This design was run with a modified .lib file in place of the original IHP SG13G2 PDK's. Gate delays, capacitances and power were changed (see the excerpt below), so these are not the results of the original IHP SG13G2. The PDK's .lef, .gds and wire RC files are unchanged.

`src/rtl/mau_pkg.sv`:
```
// -----------------------------------------------------------------------------
// mau_pkg
// Shared definitions for the MEM-stage load/store sequencer (mem_access_unit):
//   - access size encodings (SZ_BYTE / SZ_HALF / SZ_WORD / SZ_RSVD)
//   - sequencer state enum mau_state_t
//   - accept-to-response latencies, in cycles, for each kind of operation
//   - small decode helpers for sub-word detection and alignment checking
// Optional feature macro used by the importing files: MAU_MISALIGN_TRAP_EN.
// -----------------------------------------------------------------------------
package mau_pkg;

  localparam logic [1:0] SZ_BYTE = 2'b00;
  localparam logic [1:0] SZ_HALF = 2'b01;
  localparam logic [1:0] SZ_WORD = 2'b10;
  localparam logic [1:0] SZ_RSVD = 2'b11;  // behaves exactly as SZ_WORD

  typedef enum logic [2:0] {
    IDLE    = 3'd0,
    RD      = 3'd1,
    RD_CAP  = 3'd2,
    RMW_RD  = 3'd3,
    RMW_MRG = 3'd4,
    WR      = 3'd5,
    RESP    = 3'd6
  } mau_state_t;

  // Cycles from the accepting clock edge until resp_valid is high, counting
  // the cycle that follows the accept edge as cycle 1.
  localparam int LAT_LOAD       = 3;
  localparam int LAT_STORE_WORD = 2;
  localparam int LAT_STORE_SUB  = 4;
  localparam int LAT_TRAP       = 1;

  // Byte and halfword stores need a read-modify-write; word (and the
  // reserved encoding) stores write straight through.
  function automatic logic is_sub_word(input logic [1:0] size);
    return (size == SZ_BYTE) || (size == SZ_HALF);
  endfunction

  // Natural alignment check: halves need addr[0]==0, words addr[1:0]==0.
  function automatic logic is_misaligned(input logic [1:0] size,
                                         input logic [1:0] addr_lo);
    logic mis;
    mis = 1'b0;
    if (size == SZ_HALF)
      mis = addr_lo[0];
    else if (size[1])
      mis = (addr_lo != 2'b00);
    return mis;
  endfunction

endpackage

```
`src/rtl/mau_lane_fmt.sv`:
```
// -----------------------------------------------------------------------------
// mau_lane_fmt
// Purely combinational lane formatter for the MEM-stage sequencer.
//   - Load path : picks the addressed byte/half out of a DM word (little-endian,
//                 byte k = bits 8k+7:8k) and sign- or zero-extends it.
//   - Store path: overlays the right-justified store data onto the DM word at
//                 the addressed byte/half lane (read-modify-write merge).
// Ports:
//   word       in  32  DM read word
//   addr       in   2  low byte-address bits (lane select)
//   size       in   2  SZ_BYTE / SZ_HALF / SZ_WORD / SZ_RSVD
//   sgn        in   1  1 = sign-extend loads, 0 = zero-extend
//   wdata      in  32  right-justified store data
//   load_data  out 32  formatted load result
//   merge_data out 32  word to write back to DM
// -----------------------------------------------------------------------------
module mau_lane_fmt
  import mau_pkg::*;
(
  input  logic [31:0] word,
  input  logic [1:0]  addr,
  input  logic [1:0]  size,
  input  logic        sgn,
  input  logic [31:0] wdata,
  output logic [31:0] load_data,
  output logic [31:0] merge_data
);

  logic [7:0]  lane_b;
  logic [15:0] lane_h;

  // Lane extraction. Halfword lanes only look at addr[1]; addr[0] is
  // dropped, which is how misaligned halves get force-aligned.
  always_comb begin
    lane_b = word[7:0];
    case (addr)
      2'd0:    lane_b = word[7:0];
      2'd1:    lane_b = word[15:8];
      2'd2:    lane_b = word[23:16];
      default: lane_b = word[31:24];
    endcase
    lane_h = addr[1] ? word[31:16] : word[15:0];
  end

  // Load formatting.
  always_comb begin
    load_data = word;
    case (size)
      SZ_BYTE: load_data = {{24{sgn & lane_b[7]}}, lane_b};
      SZ_HALF: load_data = {{16{sgn & lane_h[15]}}, lane_h};
      default: load_data = word;
    endcase
  end

  // Store merge. Word-sized stores ignore the old contents entirely.
  always_comb begin
    merge_data = word;
    case (size)
      SZ_BYTE: begin
        case (addr)
          2'd0:    merge_data[7:0]   = wdata[7:0];
          2'd1:    merge_data[15:8]  = wdata[7:0];
          2'd2:    merge_data[23:16] = wdata[7:0];
          default: merge_data[31:24] = wdata[7:0];
        endcase
      end
      SZ_HALF: begin
        if (addr[1])
          merge_data[31:16] = wdata[15:0];
        else
          merge_data[15:0]  = wdata[15:0];
      end
      default: merge_data = wdata;
    endcase
  end

endmodule

```
`src/rtl/mem_access_unit.sv`:
```
// -----------------------------------------------------------------------------
// mem_access_unit
// MIPS MEM-stage load/store sequencer sitting in front of a word-wide data
// memory (DM) whose read data is registered (valid one cycle after address).
// One request is taken per handshake; byte/half loads are lane-extracted and
// extended, byte/half stores are done as read-modify-write.
//
// Handshake: a request is taken at a rising CLK edge where req_valid and
// req_ready are both high. req_ready is high only while the unit is IDLE, so
// at most one operation is in flight. resp_valid is a single-cycle pulse with
// no backpressure; resp_data carries load data (0 for stores).
//
// All outputs come straight from registers; nothing on req_* reaches dm_*
// combinationally.
//
// Optional feature macro: MAU_MISALIGN_TRAP_EN
//   defined   : misaligned half/word requests skip DM and respond with
//               resp_err=1, resp_data=0 one cycle after accept.
//   undefined : resp_err is tied 0; misaligned requests are force-aligned.
//
// Ports:
//   CLK, RST_N                 clock (rising edge), async active-low reset
//   req_valid/req_ready        request handshake
//   req_store, req_size,
//   req_signed, req_addr,
//   req_wdata                  request fields, latched on accept
//   resp_valid, resp_data,
//   resp_err                   response pulse
//   dm_we, dm_adr, dm_wdata    DM word port (dm_adr low two bits always 0)
//   dm_rdata                   DM registered read word
//   dbg_state                  current sequencer state (mau_state_t)
// -----------------------------------------------------------------------------
module mem_access_unit
  import mau_pkg::*;
#(
  parameter int AW = 32,
  parameter int DW = 32
) (
  input  logic          CLK,
  input  logic          RST_N,
  input  logic          req_valid,
  output logic          req_ready,
  input  logic          req_store,
  input  logic [1:0]    req_size,
  input  logic          req_signed,
  input  logic [AW-1:0] req_addr,
  input  logic [DW-1:0] req_wdata,
  output logic          resp_valid,
  output logic [DW-1:0] resp_data,
  output logic          resp_err,
  output logic          dm_we,
  output logic [AW-1:0] dm_adr,
  output logic [DW-1:0] dm_wdata,
  input  logic [DW-1:0] dm_rdata,
  output logic [2:0]    dbg_state
);

  mau_state_t    state;
  logic [1:0]    r_size;
  logic          r_sgn;
  logic [1:0]    r_addr_lo;
  logic [DW-1:0] r_wdata;

  logic          accept;
  logic          trap_now;
  logic [DW-1:0] fmt_load;
  logic [DW-1:0] fmt_merge;

  assign accept    = req_valid && req_ready;
  assign dbg_state = state;

  // Formatter always works on the latched request and the live DM read word;
  // its results are only consumed in RD_CAP / RMW_MRG, when dm_rdata holds
  // the word addressed in the preceding RD / RMW_RD cycle.
  mau_lane_fmt u_lane_fmt (
    .word       (dm_rdata),
    .addr       (r_addr_lo),
    .size       (r_size),
    .sgn        (r_sgn),
    .wdata      (r_wdata),
    .load_data  (fmt_load),
    .merge_data (fmt_merge)
  );

`ifdef MAU_MISALIGN_TRAP_EN
  logic err_q;

  assign trap_now = is_misaligned(req_size, req_addr[1:0]);

  // Error flag rides alongside resp_valid: set only on a trapped accept,
  // cleared as the RESP pulse ends.
  always_ff @(posedge CLK or negedge RST_N) begin
    if (!RST_N)
      err_q <= 1'b0;
    else if (state == IDLE && accept && trap_now)
      err_q <= 1'b1;
    else if (state == RESP)
      err_q <= 1'b0;
  end

  assign resp_err = err_q;
`else
  assign trap_now = 1'b0;
  assign resp_err = 1'b0;
`endif

  // Sequencer. Every output is a register updated here; dm_we is set only on
  // entry to WR and cleared on the way out, so it is high for exactly one
  // cycle per store.
  always_ff @(posedge CLK or negedge RST_N) begin
    if (!RST_N) begin
      state      <= IDLE;
      req_ready  <= 1'b1;
      resp_valid <= 1'b0;
      resp_data  <= '0;
      dm_we      <= 1'b0;
      dm_adr     <= '0;
      dm_wdata   <= '0;
      r_size     <= SZ_BYTE;
      r_sgn      <= 1'b0;
      r_addr_lo  <= 2'b00;
      r_wdata    <= '0;
    end else begin
      case (state)
        IDLE: begin
          if (accept) begin
            r_size    <= req_size;
            r_sgn     <= req_signed;
            r_addr_lo <= req_addr[1:0];
            r_wdata   <= req_wdata;
            req_ready <= 1'b0;
            if (trap_now) begin
              // Trapped access: straight to the response, DM untouched.
              resp_valid <= 1'b1;
              resp_data  <= '0;
              state      <= RESP;
            end else begin
              dm_adr <= {req_addr[AW-1:2], 2'b00};
              if (!req_store) begin
                state <= RD;
              end else if (is_sub_word(req_size)) begin
                state <= RMW_RD;
              end else begin
                dm_wdata <= req_wdata;
                dm_we    <= 1'b1;
                state    <= WR;
              end
            end
          end
        end

        // Address is already on dm_adr; DM returns the word next cycle.
        RD:     state <= RD_CAP;
        RMW_RD: state <= RMW_MRG;

        RD_CAP: begin
          resp_data  <= fmt_load;
          resp_valid <= 1'b1;
          state      <= RESP;
        end

        RMW_MRG: begin
          dm_wdata <= fmt_merge;
          dm_we    <= 1'b1;
          state    <= WR;
        end

        WR: begin
          dm_we      <= 1'b0;
          resp_valid <= 1'b1;
          resp_data  <= '0;
          state      <= RESP;
        end

        RESP: begin
          resp_valid <= 1'b0;
          resp_data  <= '0;
          req_ready  <= 1'b1;
          state      <= IDLE;
        end

        default: begin
          dm_we      <= 1'b0;
          resp_valid <= 1'b0;
          resp_data  <= '0;
          req_ready  <= 1'b1;
          state      <= IDLE;
        end
      endcase
    end
  end

endmodule

```
`config.mk`:
```
export PLATFORM = ihp-sg13g2
export DESIGN_NAME = mem_access_unit
export DESIGN_NICKNAME = d
export VERILOG_FILES = /design/src/rtl/mau_pkg.sv /design/src/rtl/mau_lane_fmt.sv /design/src/rtl/mem_access_unit.sv
export SDC_FILE = /design/constraint.sdc
export NUM_CORES = 1
export LEC_CHECK = 0
export BUFFER_PORTS_ARGS = -buffer_cell sg13g2_buf_2
export CAP_MARGIN = 20
export CORE_UTILIZATION = 45
export DETAILED_ROUTE_END_ITERATION = 7
export HOLD_SLACK_MARGIN = 0.06
export LIB_FILES = /design/modified/sg13g2_stdcell_typ_1p20V_25C.lib
export PLACE_DENSITY = 0.77
export SYNTH_ARGS = -nofsm -noshare
export SYNTH_HDL_FRONTEND = slang
export SYNTH_HIERARCHICAL = 1
export SYNTH_SLANG_ARGS = --single-unit
export TNS_END_PERCENT = 10
```
`constraint.sdc`:
```
create_clock -name CLK -period 1.24 [get_ports CLK]
set_input_delay 0.248 -clock CLK [delete_from_list [all_inputs] [get_ports CLK]]
set_output_delay 0.248 -clock CLK [all_outputs]
set_load 0.05 [all_outputs]
```
`ihp-sg13g2_excerpts/config.mk`:
```
# Excerpt of ihp-sg13g2/config.mk
# The design's config.mk overrides what is set with ?=.
export DONT_USE_CELLS += \
sg13g2_lgcp_1 \
sg13g2_sighold \
sg13g2_slgcp_1 \
sg13g2_dfrbp_2
export MIN_ROUTING_LAYER    ?= Metal2
export MAX_ROUTING_LAYER    ?= Metal5
```
`ihp-sg13g2_excerpts/tech.lef`:
```
# Excerpt of ihp-sg13g2/lef/sg13g2_tech.lef
LAYER Metal1
  TYPE ROUTING ;
  DIRECTION HORIZONTAL ;
  PITCH 0.42 ;
  WIDTH 0.16 ;
END Metal1
LAYER Metal2
  TYPE ROUTING ;
  DIRECTION VERTICAL ;
  PITCH 0.48 ;
  WIDTH 0.20 ;
END Metal2
LAYER Metal3
  TYPE ROUTING ;
  DIRECTION HORIZONTAL ;
  PITCH 0.42 ;
  WIDTH 0.20 ;
END Metal3
LAYER Metal4
  TYPE ROUTING ;
  DIRECTION VERTICAL ;
  PITCH 0.48 ;
  WIDTH 0.20 ;
END Metal4
LAYER Metal5
  TYPE ROUTING ;
  DIRECTION HORIZONTAL ;
  PITCH 0.42 ;
  WIDTH 0.20 ;
END Metal5
# Excerpt of ihp-sg13g2/lef/sg13g2_stdcell.lef
SITE CoreSite
  CLASS CORE ;
  SIZE 0.48 BY 3.78 ;
END CoreSite
```
`ihp-sg13g2_excerpts/setRC.tcl`:
```
# Excerpt of ihp-sg13g2/setRC.tcl
# Resistance in kohm and capacitance in pF, per um of wire. Final timing uses extracted values instead.
set_layer_rc -layer Metal2 -resistance 2.53519E-03 -capacitance 1.69121E-04
set_layer_rc -layer Metal3 -resistance 1.54329E-03 -capacitance 1.82832E-04
set_layer_rc -layer Metal4 -resistance 6.31424E-04 -capacitance 1.66454E-04
set_layer_rc -layer Metal5 -resistance 6.84051E-04 -capacitance 8.57431E-05
set_wire_rc -signal -resistance 2.07259E-03 -capacitance 1.73072E-04
set_wire_rc -clock -resistance 2.48603E-03 -capacitance 1.44812E-04
```
`ihp-sg13g2_excerpts/modified/cells.lib`:
```
/* modified .lib: these are not the original PDK's values */
/* Excerpt of the modified library that the flow read. Cells: for some kinds of gate, the type with
   the most instances after synthesis (run 1). Some cells of the worst setup path after layout (run
   1) are included. Some of that path's arcs have their delay table, with only the index points near
   the path's slews and loads. The other tables are samples, cut to their first index points. Other
   cells, attributes and tables are omitted. */
/* /design/modified/sg13g2_stdcell_typ_1p20V_25C.lib (modified) */
library (sg13g2_stdcell_typ_1p20V_25C) {
  delay_model : table_lookup;
  capacitive_load_unit (1,pf);
  leakage_power_unit : "1pW";
  time_unit : "1ns";
  voltage_unit : "1V";
  input_threshold_pct_fall : 50;
  input_threshold_pct_rise : 50;
  nom_voltage : 1.2;
  output_threshold_pct_fall : 50;
  output_threshold_pct_rise : 50;
  slew_lower_threshold_pct_fall : 20;
  slew_lower_threshold_pct_rise : 20;
  slew_upper_threshold_pct_fall : 80;
  slew_upper_threshold_pct_rise : 80;
  power_lut_template (POWER_7x7ds1) {
    variable_1 : input_transition_time;
    variable_2 : total_output_net_capacitance;
  }
  lu_table_template (TIMING_DELAY_7x7ds1) {
    variable_1 : input_net_transition;
    variable_2 : total_output_net_capacitance;
  }
  power_lut_template (passive_POWER_7x1ds1) {
    variable_1 : input_transition_time;
  }
  cell (sg13g2_a22oi_1) {
    area : 10.8486;
    cell_leakage_power : 213.852;
    pin (Y) {
      direction : "output";
      function : "!((A1*A2)+(B1*B2))";
      timing () {
        related_pin : "A1";
        timing_sense : negative_unate;
        timing_type : combinational;
        cell_rise (TIMING_DELAY_7x7ds1) {
          index_1 ("0.0186, 0.0966");
          index_2 ("0.001, 0.0234");
          values ( \
            "0.0486678, 0.166995", \
            "0.0738252, 0.19697" \
          );
        }
      }
    }
    pin (A1) {
      direction : "input";
      capacitance : 0.00353812;
    }
    pin (A2) {
      direction : "input";
      capacitance : 0.00352909;
    }
    pin (B1) {
      direction : "input";
      capacitance : 0.00346317;
    }
    pin (B2) {
      direction : "input";
      capacitance : 0.00343754;
    }
  }
  cell (sg13g2_and2_1) {
    area : 9.072;
    cell_leakage_power : 108.712;
    pin (X) {
      direction : "output";
      function : "(A*B)";
      timing () {
        related_pin : "A";
        timing_sense : positive_unate;
        timing_type : combinational;
        cell_rise (TIMING_DELAY_7x7ds1) {
          index_1 ("0.0186, 0.0966, 0.174");
          index_2 ("0.001, 0.0234");
          values ( \
            "0.0483972, 0.0986099", \
            "0.0718957, 0.122819", \
            "0.087316, 0.138842" \
          );
        }
      }
    }
    pin (A) {
      direction : "input";
      capacitance : 0.00223745;
    }
    pin (B) {
      direction : "input";
      capacitance : 0.00223179;
    }
  }
  cell (sg13g2_buf_1) {
    area : 7.2576;
    cell_leakage_power : 91.5631;
    pin (X) {
      direction : "output";
      function : "A";
      timing () {
        related_pin : "A";
        timing_sense : positive_unate;
        timing_type : combinational;
        cell_rise (TIMING_DELAY_7x7ds1) {
          index_1 ("0.0186, 0.0966, 0.174");
          index_2 ("0.001, 0.0234, 0.039, 0.0648");
          values ( \
            "0.057653, 0.133765, 0.184314, 0.26775", \
            "0.0962502, 0.173104, 0.223735, 0.30704", \
            "0.120394, 0.198104, 0.248638, 0.332084" \
          );
        }
      }
    }
    pin (A) {
      direction : "input";
      capacitance : 0.00181071;
    }
  }
  cell (sg13g2_buf_2) {
    area : 9.072;
    pin (X) {
      direction : "output";
      function : "A";
      timing () {
        related_pin : "A";
        timing_sense : positive_unate;
        timing_type : combinational;
        cell_rise (TIMING_DELAY_7x7ds1) {
          index_1 ("0.0186, 0.0966");
          index_2 ("0.001, 0.0468, 0.078");
          values ( \
            "0.0650392, 0.146394, 0.197162", \
            "0.10847, 0.191079, 0.24179" \
          );
        }
      }
    }
    pin (A) {
      direction : "input";
      capacitance : 0.00209541;
    }
  }
  cell (sg13g2_dfrbpq_1) {
    area : 48.9888;
    cell_leakage_power : 678.986;
    pin (Q) {
      direction : "output";
      function : "IQ";
      timing () {
        related_pin : "CLK";
        timing_sense : non_unate;
        timing_type : rising_edge;
        cell_rise (TIMING_DELAY_7x7ds1) {
          index_1 ("0.0186, 0.0966");
          index_2 ("0.001, 0.0234, 0.039");
          values ( \
            "0.157875, 0.223772, 0.267521", \
            "0.195822, 0.262299, 0.306165" \
          );
        }
      }
    }
    pin (CLK) {
      direction : "input";
      capacitance : 0.00221574;
      internal_power () {
        rise_power (passive_POWER_7x1ds1) {
          index_1 ("0.0186, 0.0966");
          values ( \
            "0.00706995, 0.00682272" \
          );
        }
      }
    }
    pin (D) {
      direction : "input";
      capacitance : 0.0011357;
    }
    pin (RESET_B) {
      direction : "input";
      capacitance : 0.00406933;
    }
    ff (IQ,IQN) {
      clear : "RESET_B'";
      clocked_on : "CLK";
      next_state : "D";
    }
  }
  cell (sg13g2_dlygate4sd3_1) {
    area : 16.3296;
    pin (X) {
      direction : "output";
      function : "A";
      timing () {
        related_pin : "A";
        timing_sense : positive_unate;
        timing_type : combinational;
        cell_fall (TIMING_DELAY_7x7ds1) {
          index_1 ("0.0186, 0.0966");
          index_2 ("0.001, 0.0234, 0.039");
          values ( \
            "0.416359, 0.50698, 0.55277", \
            "0.466407, 0.557001, 0.602191" \
          );
        }
      }
    }
    pin (A) {
      direction : "input";
      capacitance : 0.0012014;
    }
  }
  cell (sg13g2_inv_1) {
    area : 5.4432;
    cell_leakage_power : 61.1131;
    pin (Y) {
      direction : "output";
      function : "!(A)";
      timing () {
        related_pin : "A";
        timing_sense : negative_unate;
        timing_type : combinational;
        cell_rise (TIMING_DELAY_7x7ds1) {
          index_1 ("0.0186, 0.0966");
          index_2 ("0.001, 0.0234");
          values ( \
            "0.0224155, 0.0925376", \
            "0.0434184, 0.138843" \
          );
        }
      }
    }
    pin (A) {
      direction : "input";
      capacitance : 0.00349829;
    }
  }
  cell (sg13g2_mux2_1) {
    area : 18.144;
    cell_leakage_power : 379.362;
    pin (X) {
      direction : "output";
      function : "(!S*A0)+(S*A1)";
      timing () {
        related_pin : "A0";
        timing_sense : positive_unate;
        timing_type : combinational;
        cell_rise (TIMING_DELAY_7x7ds1) {
          index_1 ("0.0186, 0.0966, 0.174");
          index_2 ("0.001, 0.0234, 0.039");
          values ( \
            "0.0824283, 0.156109, 0.202423", \
            "0.119481, 0.193509, 0.239924", \
            "0.144695, 0.219655, 0.266219" \
          );
        }
      }
      internal_power () {
        related_pin : "S";
        rise_power (POWER_7x7ds1) {
          index_1 ("0.0186, 0.0966, 0.174");
          index_2 ("0.001, 0.0234, 0.039");
          values ( \
            "0.00780602, 0.00813334, 0.00815699", \
            "0.00772747, 0.00803819, 0.00808841", \
            "0.00770064, 0.00795047, 0.00800344" \
          );
        }
      }
    }
    pin (A0) {
      direction : "input";
      capacitance : 0.00239127;
    }
    pin (A1) {
      direction : "input";
      capacitance : 0.00248076;
    }
    pin (S) {
      direction : "input";
      capacitance : 0.00434327;
    }
  }
  cell (sg13g2_nand2_1) {
    area : 7.2576;
    cell_leakage_power : 59.3093;
    pin (Y) {
      direction : "output";
      function : "!(A*B)";
    }
    pin (A) {
      direction : "input";
      capacitance : 0.00285707;
    }
    pin (B) {
      direction : "input";
      capacitance : 0.00294834;
    }
  }
  cell (sg13g2_nand3_1) {
    area : 9.072;
    pin (Y) {
      direction : "output";
      function : "!(A*B*C)";
      timing () {
        related_pin : "A";
        timing_sense : negative_unate;
        timing_type : combinational;
        cell_rise (TIMING_DELAY_7x7ds1) {
          index_1 ("0.0186, 0.0966");
          index_2 ("0.001, 0.0234, 0.039");
          values ( \
            "0.0169083, 0.0589956, 0.0875332", \
            "0.0325342, 0.0873629, 0.116818" \
          );
        }
      }
    }
    pin (A) {
      direction : "input";
      capacitance : 0.00285097;
    }
    pin (B) {
      direction : "input";
      capacitance : 0.0029794;
    }
    pin (C) {
      direction : "input";
      capacitance : 0.00294938;
    }
  }
  cell (sg13g2_nor2b_1) {
    area : 9.072;
    cell_leakage_power : 208.413;
    pin (Y) {
      direction : "output";
      function : "!(A+!B_N)";
      timing () {
        related_pin : "A";
        timing_sense : negative_unate;
        timing_type : combinational;
        cell_rise (TIMING_DELAY_7x7ds1) {
          index_1 ("0.0186, 0.0966, 0.174");
          index_2 ("0.001, 0.0234");
          values ( \
            "0.0282576, 0.13447", \
            "0.0466033, 0.162688", \
            "0.056493, 0.189442" \
          );
        }
      }
    }
    pin (A) {
      direction : "input";
      capacitance : 0.00353741;
    }
    pin (B_N) {
      direction : "input";
      capacitance : 0.00274178;
    }
  }
  cell (sg13g2_o21ai_1) {
    area : 9.072;
    cell_leakage_power : 110.177;
    pin (Y) {
      direction : "output";
      function : "!((A1+A2)*B1)";
      timing () {
        related_pin : "A1";
        timing_sense : negative_unate;
        timing_type : combinational;
        cell_fall (TIMING_DELAY_7x7ds1) {
          index_1 ("0.0966, 0.174");
          index_2 ("0.001, 0.0234");
          values ( \
            "0.0629625, 0.151837", \
            "0.077302, 0.177416" \
          );
        }
      }
      internal_power () {
        related_pin : "B1";
        rise_power (POWER_7x7ds1) {
          index_1 ("0.0186, 0.0966, 0.174");
          index_2 ("0.001, 0.0234, 0.039");
          values ( \
            "0.00110473, 0.00143974, 0.00143476", \
            "0.00100468, 0.00128577, 0.00131119", \
            "0.00110141, 0.00119141, 0.00128036" \
          );
        }
      }
    }
    pin (A1) {
      direction : "input";
      capacitance : 0.00300068;
    }
    pin (A2) {
      direction : "input";
      capacitance : 0.00297313;
    }
    pin (B1) {
      direction : "input";
      capacitance : 0.00285657;
    }
  }
  cell (sg13g2_or4_1) {
    area : 14.5152;
    cell_leakage_power : 101.769;
    pin (X) {
      direction : "output";
      function : "(A+B+C+D)";
      timing () {
        related_pin : "A";
        timing_sense : positive_unate;
        timing_type : combinational;
        cell_rise (TIMING_DELAY_7x7ds1) {
          index_1 ("0.0186, 0.0966");
          index_2 ("0.001, 0.0234");
          values ( \
            "0.0749805, 0.152282", \
            "0.122799, 0.199931" \
          );
        }
      }
    }
    pin (A) {
      direction : "input";
      capacitance : 0.00292427;
    }
    pin (B) {
      direction : "input";
      capacitance : 0.00282178;
    }
    pin (C) {
      direction : "input";
      capacitance : 0.00278476;
    }
    pin (D) {
      direction : "input";
      capacitance : 0.00269199;
    }
  }
  cell (sg13g2_tielo) {
    area : 7.2576;
    cell_leakage_power : 64.2113;
    pin (L_LO) {
      direction : "output";
      function : "0";
    }
  }
}
```
The following results are with the modified .lib, not the original.
Word level (Yosys, flattened, before mapping)

Cells that the tools add are included.

Flip-flop bits (word level): 137
Input port bits: 103
Output and inout bits: 103
Logic and storage cells: 70

Equality and inequality tests: 13
Multiplexer cells: 26
Bitwise gates (word level): 4
Reduce and logical (&&, ||, !) cells: 16

Operators with widths:

| cell                 | number |
|---|---|
| $pmux W32 S2         | 4 |
| $mux W32             | 3 |
| $mux W16             | 3 |
| $mux W8              | 4 |
| $pmux W8 S3          | 1 |
| $pmux W3 S5          | 1 |
| $eq A3 B3 Y1 const B | 3 |
| $mux W3              | 3 |
| $reduce_and A4 Y1    | 2 |
| $reduce_or A4 Y1     | 2 |
| $eq A2 B1 Y1 const B | 3 |
| $eq A3 B2 Y1 const B | 2 |
| $logic_not A2 Y1     | 3 |
| $ne A2 B2 Y1 const B | 3 |
| $reduce_or A5 Y1     | 1 |
| $mux W1              | 4 |
| $pmux W1 S2          | 2 |
| $reduce_and A2 Y1    | 2 |
| $eq A3 B1 Y1 const B | 1 |
| $logic_not A3 Y1     | 1 |
| $pmux W1 S3          | 1 |
| $reduce_or A3 Y1     | 1 |
| $and A1 B1 Y1        | 2 |
| $eq A2 B2 Y1 const B | 1 |
| 5 further kinds      | 6 |

Depth between registers and ports, before layout

Gate-level depths: netlist (run 1).

Depth after elaboration: 6
Mapped depth: 10

Cells and area by module

The synthesis (run 1) kept the hierarchy.

By module, submodules not included:

| module          | instances | cells each | area an instance (um^2) | seq. area each (um^2) |
|---|---|---|---|---|
| mem_access_unit | 1         | 646        | 12,287.1                | 6,711.5 |
| mau_lane_fmt    | 1         | 209        | 2,288.2                 | 0.0 |

Least setup slack after synthesis (run 1)

No wires, ideal clock.

Path kind: flip-flop to flip-flop
Start: register state[0] (netlist: dbg_state[0])
End: register r_wdata[3]
Setup time: 0.123 ns
Arrival time: 1.119 ns
Required time: 1.117 ns
Path slack: -0.003 ns
Stages on the path, launching flop included: 9
Path buffers: 5
Period minus slack after synthesis: 1.243 ns
Cell sequence: dfrbpq_1 -> buf_4 -> nor2_2 -> buf_8 -> and4_1 -> buf_8 -> buf_16 -> buf_16 -> mux2_1

Word-level cells in the longest chain between the ends: 2

RTL lines:

| item                        | line                   | RTL |
|---|---|---|
| from (decl)                 | mem_access_unit.sv:58  | `mau_state_t state;` |
| from (signal assigned)      | mem_access_unit.sv:112 | `state <= IDLE;` |
| from (signal assigned)      | mem_access_unit.sv:136 | `state <= RESP;` |
| from (signal assigned)      | mem_access_unit.sv:140 | `state <= RD;` |
| $logic_not A3 Y1            | mem_access_unit.sv:124 | `case (state)` |
| $reduce_and A2 Y1 (no line) | n/a                    |  |
| to (signal assigned)        | mem_access_unit.sv:130 | `r_wdata <= req_wdata;` |
| to (decl)                   | mem_access_unit.sv:62  | `logic [DW-1:0] r_wdata;` |

No other way between the ends.
A chain may end at the register's enable or synchronous reset.

Worst setup path in the final report (run 1)

Start: input port req_size[1]
End: register dm_wdata[4]

Word-level cells in the longest chain between the ends: 4
Elaborated cells between the ends (all ways): 5
Classes of those cells: eq/ne (2); reduce/logical (3)

RTL lines:

| item                                                    | line                   | RTL |
|---|---|---|
| from (decl)                                             | mem_access_unit.sv:44  | `input logic [1:0] req_size,` |
| $eq A2 B1 Y1 / $logic_not A2 Y1 (equally long branches) | mau_pkg.sv:37          | `return (size == SZ_BYTE) \|\| (size == SZ_HALF);` |
| $logic_or A1 B1 Y1 *                                    | mau_pkg.sv:37          |  |
| $ne A2 B2 Y1 (no line) *                                | n/a                    |  |
| $reduce_and A4 Y1 (no line) *                           | n/a                    |  |
| to (signal assigned)                                    | mem_access_unit.sv:144 | `dm_wdata <= req_wdata;` |
| to (signal assigned)                                    | mem_access_unit.sv:163 | `dm_wdata <= fmt_merge;` |
| to (decl)                                               | mem_access_unit.sv:53  | `output logic [DW-1:0] dm_wdata,` |

Mark *: on every way between the ends. The rest lies on a longest branch, timed or not.

The excerpt's cells in the synthesized netlist (run 1)

Instances and area:

| library cell     | number | area of all instances (um^2) |
|---|---|---|
| dfrbpq_1         | 137    | 6,711.5 |
| mux2_1           | 126    | 2,286.1 |
| nand2_1          | 78     | 566.1 |
| o21ai_1          | 72     | 653.2 |
| inv_1            | 71     | 386.5 |
| nand3_1          | 67     | 607.8 |
| nor2b_1          | 53     | 480.8 |
| a22oi_1          | 42     | 455.6 |
| buf_1            | 37     | 268.5 |
| or4_1            | 32     | 464.5 |
| buf_2            | 26     | 235.9 |
| and2_1           | 4      | 36.3 |
| tielo            | 1      | 7.3 |
| other types (17) | 109    | 1,415.2 |
| all cells        | 855    | 14,575.3 |

Cell delays on the worst setup path of the routed design (run 1)

With extracted wires. A load is pins plus wire; the timer also models wire resistance, so a delay can differ from the table's value at that load.

Path kind: input port to flip-flop
Input arrival: 0.2480 ns

Arc by arc:

| library cell  | arc     | edges        | input wire delay (ns) | slew at the input (ns) | fanout | output load (pF) | cell delay (ns) | arrival at the output (ns) |
|---|---|---|---|---|---|---|---|---|
| dlygate4sd3_1 | A to X  | fall to fall | 0.0000                | 0.0000                 | 1      | 0.0030           | 0.4126          | 0.6607 |
| buf_2         | A to X  | fall to fall | 0.0000                | 0.0429                 | 4      | 0.0291           | 0.1276          | 0.7883 |
| inv_1         | A to Y  | fall to rise | 0.0008                | 0.0659                 | 3      | 0.0118           | 0.0762          | 0.8652 |
| buf_2         | A to X  | rise to rise | 0.0000                | 0.0676                 | 4      | 0.0180           | 0.1228          | 0.9880 |
| buf_1         | A to X  | rise to rise | 0.0003                | 0.0558                 | 8      | 0.0347           | 0.1889          | 1.1771 |
| buf_1         | A to X  | rise to rise | 0.0001                | 0.1703                 | 5      | 0.0229           | 0.1949          | 1.3722 |
| o21ai_1       | A1 to Y | rise to fall | 0.0003                | 0.1171                 | 1      | 0.0048           | 0.0825          | 1.4549 |
| nand3_1       | A to Y  | fall to rise | 0.0000                | 0.0488                 | 1      | 0.0021           | 0.0253          | 1.4803 |

Arrival time: 1.4803 ns
Required time: 1.5317 ns
Path slack: 0.0514 ns

The following results are with the modified .lib, not the original.
==> summary.txt, run 1 <==
GRT
  – Initial antenna violation count: 0
  – Number of global-route vias before repair: between 7000 and 8000
  – Total GRT Usage: 10.4%
  – GRT overflow: 0
  – First-pass GRT wire length: ~55000 um
  – Largest net degree at the start of global routing: 17

Finish
  – Area grow syn2layout: 32.9%
  – Nets: ~1400
  – Design Area, Final: ~0.019 mm2
  – Antenna Cells: 0
  – Fraction of layout cells with a size suffix above 1: approximately 25%

Logic synthesis
  – Distinct cell type count after synthesis: 30
  – Mapped Cells: between 800 and 900
  – Sequential area share after synthesis: about 46%
  – Synth Flop Type: dfrbpq_1
  – Synth warn: 4
  – #FFs+latches synth: about 140
  – Syn Std Cell Area: 0.0146 mm2
  – Syn_area_per_cell: approximately 17 um2

Die
  – Num rows: 47
  – # Taps: 0
  – Die area: about 0.046 mm2
  – Width of the die: ~210 um
  – Area of the core: roughly 0.032 mm2
  – Die Ht: between 200 and 250 um
  – Starting density of the core: between 40% and 50%
  – Ports: between 200 and 250

Pwr
  – P_leak: between 1000 and 1500 nW
  – Sequential Power Share: 30.9%
  – Max VDD drop: 15400 uV
  – Switch Pwr: roughly 0.009 W
  – Clk pwr share: between 20 and 25%
  – Pint: approximately 0.013 W
  – Combinational fraction of design power: a little under half
  – Switching share of total power: approximately two fifths
  – P per Cell Area: around 1100 mW/mm2

Routing
  – Routed length on Metal4: around 1900 um
  – Iteration-0 DRC Markers: around 590
  – DR vias: approximately 7600
  – Remaining antenna violation count: 0
  – Routed length on Metal3: ~16000 um
  – DR WL/cell: slightly below 30 um
  – DR pass1 iterations: 5
  – Vias per cell: between 6 and 7
  – DRT Metal2 WL: 18600 um
  – Routed WL: 37000 um
  – Post-route DRC: 0

STA
  – Hold Worst Slack: between 0.07 and 0.08 ns
  – Max-fanout violation count: 1
  – Min Tclk post-route: ~1.2 ns
  – Number of failing hold endpoints at the final stage: 0
  – Max transition margin: a little under 90%
  – Worst Max-Slew Pin Slew: around 0.32 ns
  – Max Freq: around 0.84 GHz
  – Finish-stage setup viols: 0
  – Tcrit/Tclk final: between 90% and 100%
  – Setup Skew: about 0.006 ns
  – Final Max Slew Viols: 0

Setup path
  – Setup CP Type: in -> reg
  – Worst Path Arrival: about 1.5 ns
  – R2R cell count: 9
  – Cell family with most CP delay: buffers and inverters
  – Crit-path slowest cell: dlygate4sd3_1
  – Crit path buf inv count: 6
  – Crit-path cells: dlygate4sd3_1 -> buf_2 -> inv_1 -> buf_2 -> buf_1 -> buf_1 -> o21ai_1 -> nand3_1
  – CP peak stage delay: just over 0.4 ns
  – Max Fanout on Critical Path: 8
  – Critical Path Sink: dm_wdata[4]
  – Reg2reg start: r_addr_lo[1]
  – RR Endpoint: dm_wdata[12]
  – CP Launch Type: input pin
  – WP depth: 8
  – Worst reg2reg setup slack: 0.07 ns
  – Crit end category: flip-flop
  – Worst setup path start: req_size[1]
  – Req. time, crit path: 1.53 ns

CTS
  – CTS tree: done
  – Root buf cell: buf_8
  – Clk pin slew, worst setup/hold paths: roughly 0.03 ns
  – Clk Latency, worst-skew pair: about 0.40 ns
  – CTS max path bufs: 3
  – Clock sinks: 137
  – CTS buffer count: approximately 50
  – CTS H-tree lvls: 5
  – Postcts setup bufs: 0

Hold path
  – Min-Delay Path Class: in -> reg

Run status
  – Failing checks: fanout limit
  – Status: complete, but fails checks

Flow run
  – Max-Cap Viols: 0

Placement
  – HPWL after DPL: just under 30000 um
  – DP Area: 0.0167 mm2
  – GPL Wtd Cong: about 0.6
  – IO buf count: 202
synth_stat cells (2+ instances only):
cell,instances,share of area [%]
nand2_1,78,3.9
nor2_1,6,0.30
buf_4,5,0.50
a21oi_1,5,0.31
nand2b_1,35,2.2
mux2_1,126,16
dfrbpq_1,137,46
buf_1,37,1.8
nand3_1,67,4.2
or4_1,32,3.2
a21o_1,33,2.9
and2_1,4,0.25
a22oi_1,42,3.1
buf_16,4,1.2
nor2b_1,53,3.3
buf_2,26,1.6
o21ai_1,72,4.5
buf_8,8,1.3
nand3b_1,2,0.17
inv_2,2,0.10
or2_1,2,0.12
inv_1,71,2.7
layout by cell type (no fill, tap or decap), types with 2 or more instances in the layout:
cell	netlist	routed
a21oi_1	5	4
nand3_1	67	67
buf_1	37	118
buf_2	26	250
inv_2	2	2
or4_1	32	32
dfrbpq_2	0	5
nand3b_1	2	2
dlygate4sd3_1	0	62
buf_4	5	3
buf_8	8	34
inv_1	71	71
tielo	1	3
nor2_1	6	6
a21o_1	33	33
dfrbpq_1	137	132
mux2_1	126	126
o21ai_1	72	72
nand2_1	78	78
and2_1	4	4
a21oi_2	1	2
nor2b_1	53	53
or2_1	2	2
a22oi_1	42	42
buf_16	4	16
nand2b_1	35	35
logic make-up (layout without fill, tap and decap cells):
| kind of cell | Yosys count | in the layout | synth area share, % |
|---|---|---|---|
| simple gates | 285 | 285 | 18.1 |
| mux | 126 | 126 | 15.7 |
| other cells | 1 | 3 | 0.0498 |
| buf+inv | 153 | 556 | 9.25 |
| flops | 137 | 137 | 46.0 |
| compound gates | 153 | 153 | 10.9 |
through the flow:
step           setup TNS, ns  utilization [%]  std cells  worst slack [ns]  power, W
6_report                   0             60.7       1260            0.0514    0.0221
3_5_place_dp               0             52.4       1139           0.00456    0.0171
2_1_floorplan              0                -        857           0.00845    0.0143
5_1_grt            -0.000283             60.7       1260         -0.000283    0.0234
3_3_place_gp               0             52.4       1139            0.0378    0.0169
4_1_cts                    0             60.4       1255           0.00446    0.0221
layer usage:
layer   global-route usage (%)  vias to the layer above  part of all wire [%]
Metal1                       -                     3839                     -
Metal2                    25.9                     3452                    50
Metal3                    16.5                      269                    45
Metal4                   0.220                        5                   5.0
Metal5                       0                        -                  0.14
sequential cells by signal (all words and copies together), names as in the netlist:
signal and flops:
r_addr_lo 2, dm_wdata 32, r_wdata 32, resp_data 32, resp_valid 1, r_sgn 1
req_ready 1, r_size 2, dm_adr 30, dbg_state 3, dm_we 1
worst reg2reg max path, stage by stage (launching register included):
cell and delay [ns]:
dfrbpq_2 0.23, buf_2 0.15, inv_1 0.08, a21o_1 0.11, buf_2 0.13, a22oi_1 0.09
nand2_1 0.04, nand2_1 0.03, mux2_1 0.11, nand3_1 0.07
worst min path at each step:
stage                  startpoint       endpoint  slack (ns)  cells after the start
floorplan               r_size[0]      r_size[0]        0.30                      1
global placement    resp_data[10]  resp_data[10]        0.28                      2
detailed placement   resp_data[9]   resp_data[9]        0.28                      2
CTS                 req_wdata[21]    r_wdata[21]        0.06                      2
global route        req_wdata[14]    r_wdata[14]        0.06                      2
finish              req_wdata[14]    r_wdata[14]        0.08                      2
power groups by stage:
stage               combinational [W]  sequential (W)  clock, W
floorplan                     0.00530         0.00896         0
global placement               0.0101         0.00681         0
detailed placement             0.0102         0.00685         0
CTS                            0.0104         0.00684   0.00481
global route                   0.0113         0.00705   0.00502
finish                         0.0105         0.00685   0.00478
cell type report:
cell class | count | area [um2]
Fill cell | 1579 | 12500
Sequential cell | 137 | 6720
Multi-Input combinational cell | 564 | 6520
Timing Repair Buffer | 424 | 4120
Clock buffer | 59 | 1590
Inverter | 73 | 401
Tie cell | 3 | 21.8
what timing repair did:
| item | 4_1_cts | 5_1_grt |
|---|---|---|
| hold buffers | 57 | 5 |
| resized for setup | 5 | 10 |
| pin swaps | 0 | 1 |
| endpoints found under the hold margin | 59 | 5 |
| setup endpoints to repair | 1 | 44 |
(Power assumes the default switching activity.)
==> run 2, diff against run 1 <==
--- a/config.mk
+++ b/config.mk
@@ -5,10 +5,12 @@
 export SDC_FILE = /design/constraint.sdc
 export NUM_CORES = 1
 export LEC_CHECK = 0
+export ABC_AREA = 1
 export BUFFER_PORTS_ARGS = -buffer_cell sg13g2_buf_2
 export CAP_MARGIN = 20
 export CORE_UTILIZATION = 45
 export DETAILED_ROUTE_END_ITERATION = 7
+export GPL_TIMING_DRIVEN = 0
 export HOLD_SLACK_MARGIN = 0.06
 export LIB_FILES = /design/modified/sg13g2_stdcell_typ_1p20V_25C.lib
 export PLACE_DENSITY = 0.77
The following results are with the modified .lib, not the original.
==> run 2 against run 1 <==
Highest routed layer unchanged. Largest power group unchanged. First-iteration DRC count down 3.2%. Routed wire length grew 8.3%. Clock power up 1%. The flow still finishes with violations (fanout limit). Utilization increased by 3.3 points. Worst setup slack worse by 0.030 ns. Critical path depth grew 4. Critical path type is now reg -> reg. Clock-buffer cell count is 1 lower. Global-route usage increased by 1.6 points.
==> summary.txt, run 2 <==
STA
  – Number of failing hold endpoints at the final stage: 0 (unchanged)
  – Hold Worst Slack: 0.0951 ns (+0.0181 ns)
  – Tcrit/Tclk final: 98.3% (+2.4 points)
  – Finish-stage setup viols: 0 (unchanged)
  – Min Tclk post-route: 1.22 ns (+0.0300 ns)
  – Final Max Slew Viols: 0 (unchanged)
  – Setup Skew: 0.0190 ns (+0.0130 ns)
  – Max-fanout violation count: 1 (unchanged)
  – Unrepaired setup endpoints after global routing: yes
  – Worst Max-Slew Pin Slew: 0.276 ns (-0.0423 ns)
  – Max Freq: 0.821 GHz (-2.5%)
  – Max transition margin: 89.0% (+1.7 points)

Die
  – Ports: 206 (unchanged)
  – Width of the die: 211 um (-2.1%)
  – Die Ht: 211 um (-2.1%)
  – Starting density of the core: 45.5% (-0.17 points)
  – Area of the core: 0.0305 mm2 (-4.5%)
  – Num rows: 46 (-2.1%)
  – Die area: 0.0443 mm2 (-4.1%)
  – # Taps: 0 (unchanged)

Logic synthesis
  – Area contributors post-synth: dfrbpq_1 48%, nand2_1 23%, o21ai_1 7.7%
  – Most common cell in the netlist: nand2_1
  – Sequential area share after synthesis: 48.4% (+2.3 points)
  – Syn_area_per_cell: 13.7 um2 (-20%)
  – Synth warn: 4 (unchanged)
  – Syn Std Cell Area: 0.0139 mm2 (-4.8%)
  – #FFs+latches synth: 137 (unchanged)
  – Distinct cell type count after synthesis: 23 (-23%)
  – Mapped Cells: 1013 (+18%)
  – Synth area leader: dfrbpq_1
  – Synth Flop Type: dfrbpq_1
  – Top-area cell type share of the netlist area: 48.4% (+2.3 points)
  – Post-synth top cells: 432 x nand2_1, 137 x dfrbpq_1, 129 x inv_1

Setup path
  – Req. time, crit path: 1.50 ns (-0.03 ns)
  – Setup CP Type: reg -> reg
  – Crit end category: flip-flop
  – CP Launch Type: flip-flop
  – Worst reg2reg setup slack: 0.02 ns (-0.05 ns)
  – Max Fanout on Critical Path: 8 (unchanged)
  – Worst Path Arrival: 1.48 ns (about the same)

Finish
  – Most common cell after layout, fill and taps aside: nand2_1
  – Area occupied by registers: 0.00672 mm2 (about the same)
  – Antenna Cells: 0 (unchanged)
  – Fraction of layout cells with a size suffix above 1: 25.7% (+0.72 points)
  – Area grow syn2layout: 40.6%
  – Final core occ: 64.0% (+3.3 points)
  – Area of the multi-input gates: 0.00543 mm2 (-17%)
  – Design Area, Final: 0.0195 mm2 (+0.71%)
  – Biggest regs: dm_wdata: 32 flops, r_wdata: 32 flops, resp_data: 32 flops
  – Fillers: 1551 (-1.8%)
  – Nets: 1527 (+13%)
  – Most frequent cells in the layout: 431 x nand2_1, 237 x buf_2, 134 x dfrbpq_1
  – Final instance count without filler cells: 1431 (+14%)

GRT
  – Largest net degree at the start of global routing: 17 (unchanged)
  – Initial antenna violation count: 0 (unchanged)
  – Number of global-route vias before repair: 8330 (+8.9%)
  – Total GRT Usage: 12.0% (+1.6 points)
  – First-pass GRT wire length: 60000 um (+10%)
  – GRT overflow: 0 (unchanged)

CTS
  – CTS max path bufs: 3 (unchanged)
  – Root buf cell: buf_8
  – CTS H-tree lvls: 5 (unchanged)
  – Clock sinks: 137 (unchanged)
  – Clk pin slew, worst setup/hold paths: 0.03 ns (about the same)
  – CTS tree: done
  – Clk Latency, worst-skew pair: 0.42 ns (+0.02 ns)
  – CTS buffer count: 49 (unchanged)

Pwr
  – P per Cell Area: 1090 mW/mm2 (-4.6%)
  – Max VDD drop: 31600 uV (+100%)
  – P_leak: 894 nW (-14%)

Placement
  – HPWL after DPL: 30300 um (+4.0%)
  – IO buf count: 202 (unchanged)
  – DP Area: 0.0163 mm2 (-2.7%)
  – GPL Wtd Cong: 0.592 (+0.14%)
  – Number of cells in the design after placement: 1292 (+13%)

Run status
  – Failing checks: fanout limit
  – Status: complete, but fails checks

Routing
  – Routed WL: 40100 um (+8.3%)
  – Iteration-0 DRC Markers: 569 (-3.2%)
  – Post-route DRC: 0 (unchanged)
  – Vias per cell: 5.75 (-4.2%)
  – DR vias: 8235 (+8.9%)
  – DR pass1 iterations: 5 (unchanged)
  – DR WL/cell: 28.0 um (-4.6%)
  – Remaining antenna violation count: 0 (unchanged)

Flow run
  – Max-Cap Viols: 0 (unchanged)

Hold path
  – Min-Delay Path Class: in -> reg
run 2: worst paths after layout:
check	from	end	cells after the start
setup / recovery	dbg_state[0]	dm_adr[24]	12
hold / removal	dm_rdata[19]	resp_data[19]	5
setup reg to reg	dbg_state[0]	dm_adr[24]	12
hold reg to reg	dm_we	dm_we	2
max in group asynchronous	RST_N	dm_adr[10]	5
min in group asynchronous	RST_N	r_wdata[16]	3
run 2: power by group:
| part | internal (W) | total (W) | switching, W |
|---|---|---|---|
| logic | 0.00330 | 0.00999 | 0.00670 |
| registers | 0.00566 | 0.00645 | 0.000795 |
| clock network | 0.00340 | 0.00483 | 0.00143 |
run 2: area by class of cell:
| cell class | count | area share, % |
|---|---|---|
| sequential | 137 | 34.4 |
| inverter | 136 | 4.01 |
| multi-input combinational | 679 | 27.8 |
| timing repair buffer | 361 | 20.5 |
| tie | 3 | 0.112 |
| buffer | 57 | 5.02 |
| clock buffer | 58 | 8.13 |
run 2: kinds of logic after synthesis:
kind of cell / synth area share, %
other cells: 0.0523
flops: 48.4
compound gates: 8.00
buf+inv: 12.5
simple gates: 31.1
run 2: routing by layer:
| metal | vias to the layer above | share of wire, % | wire, um | track usage [%] |
|---|---|---|---|---|
| Metal3 | 325 | 45 | 18000 | 19.1 |
| Metal1 | 4075 | - | - | - |
| Metal4 | 4 | 5.7 | 2270 | 0.619 |
| Metal2 | 3831 | 49 | 19700 | 29.5 |
| Metal5 | - | 0.025 | 10 | 0 |
run 2: repair_timing:
item,CTS,global route
gates cloned,0,0
resized for setup,44,36
hold buffers,68,1
setup buffers,2,13
setup endpoints to repair,130,84
hold endpoints to repair,99,2
pin swaps,3,6
run 2: worst max-delay path, cell delays in order (launching register included):
cell and delay, ns:
dfrbpq_2 0.19, buf_8 0.10, inv_8 0.03, nand2_2 0.04, nor2_2 0.06, nand2_2 0.04
buf_8 0.09, buf_16 0.09, buf_16 0.09, buf_16 0.09, buf_16 0.09, buf_16 0.09
o21ai_1 0.09
run 2: metrics by stage:
step | power [W] | setup TNS, ns | setup WS [ns]
after floorplan | 0.0126 | 0 | 0.162
after detailed placement | 0.0156 | -44.70 | -0.603
final | 0.0213 | 0 | 0.0213
after global routing | 0.0225 | -0.0876 | -0.0175
after global placement | 0.0151 | -118.42 | -0.914
after CTS | 0.0209 | 0 | 0.000789
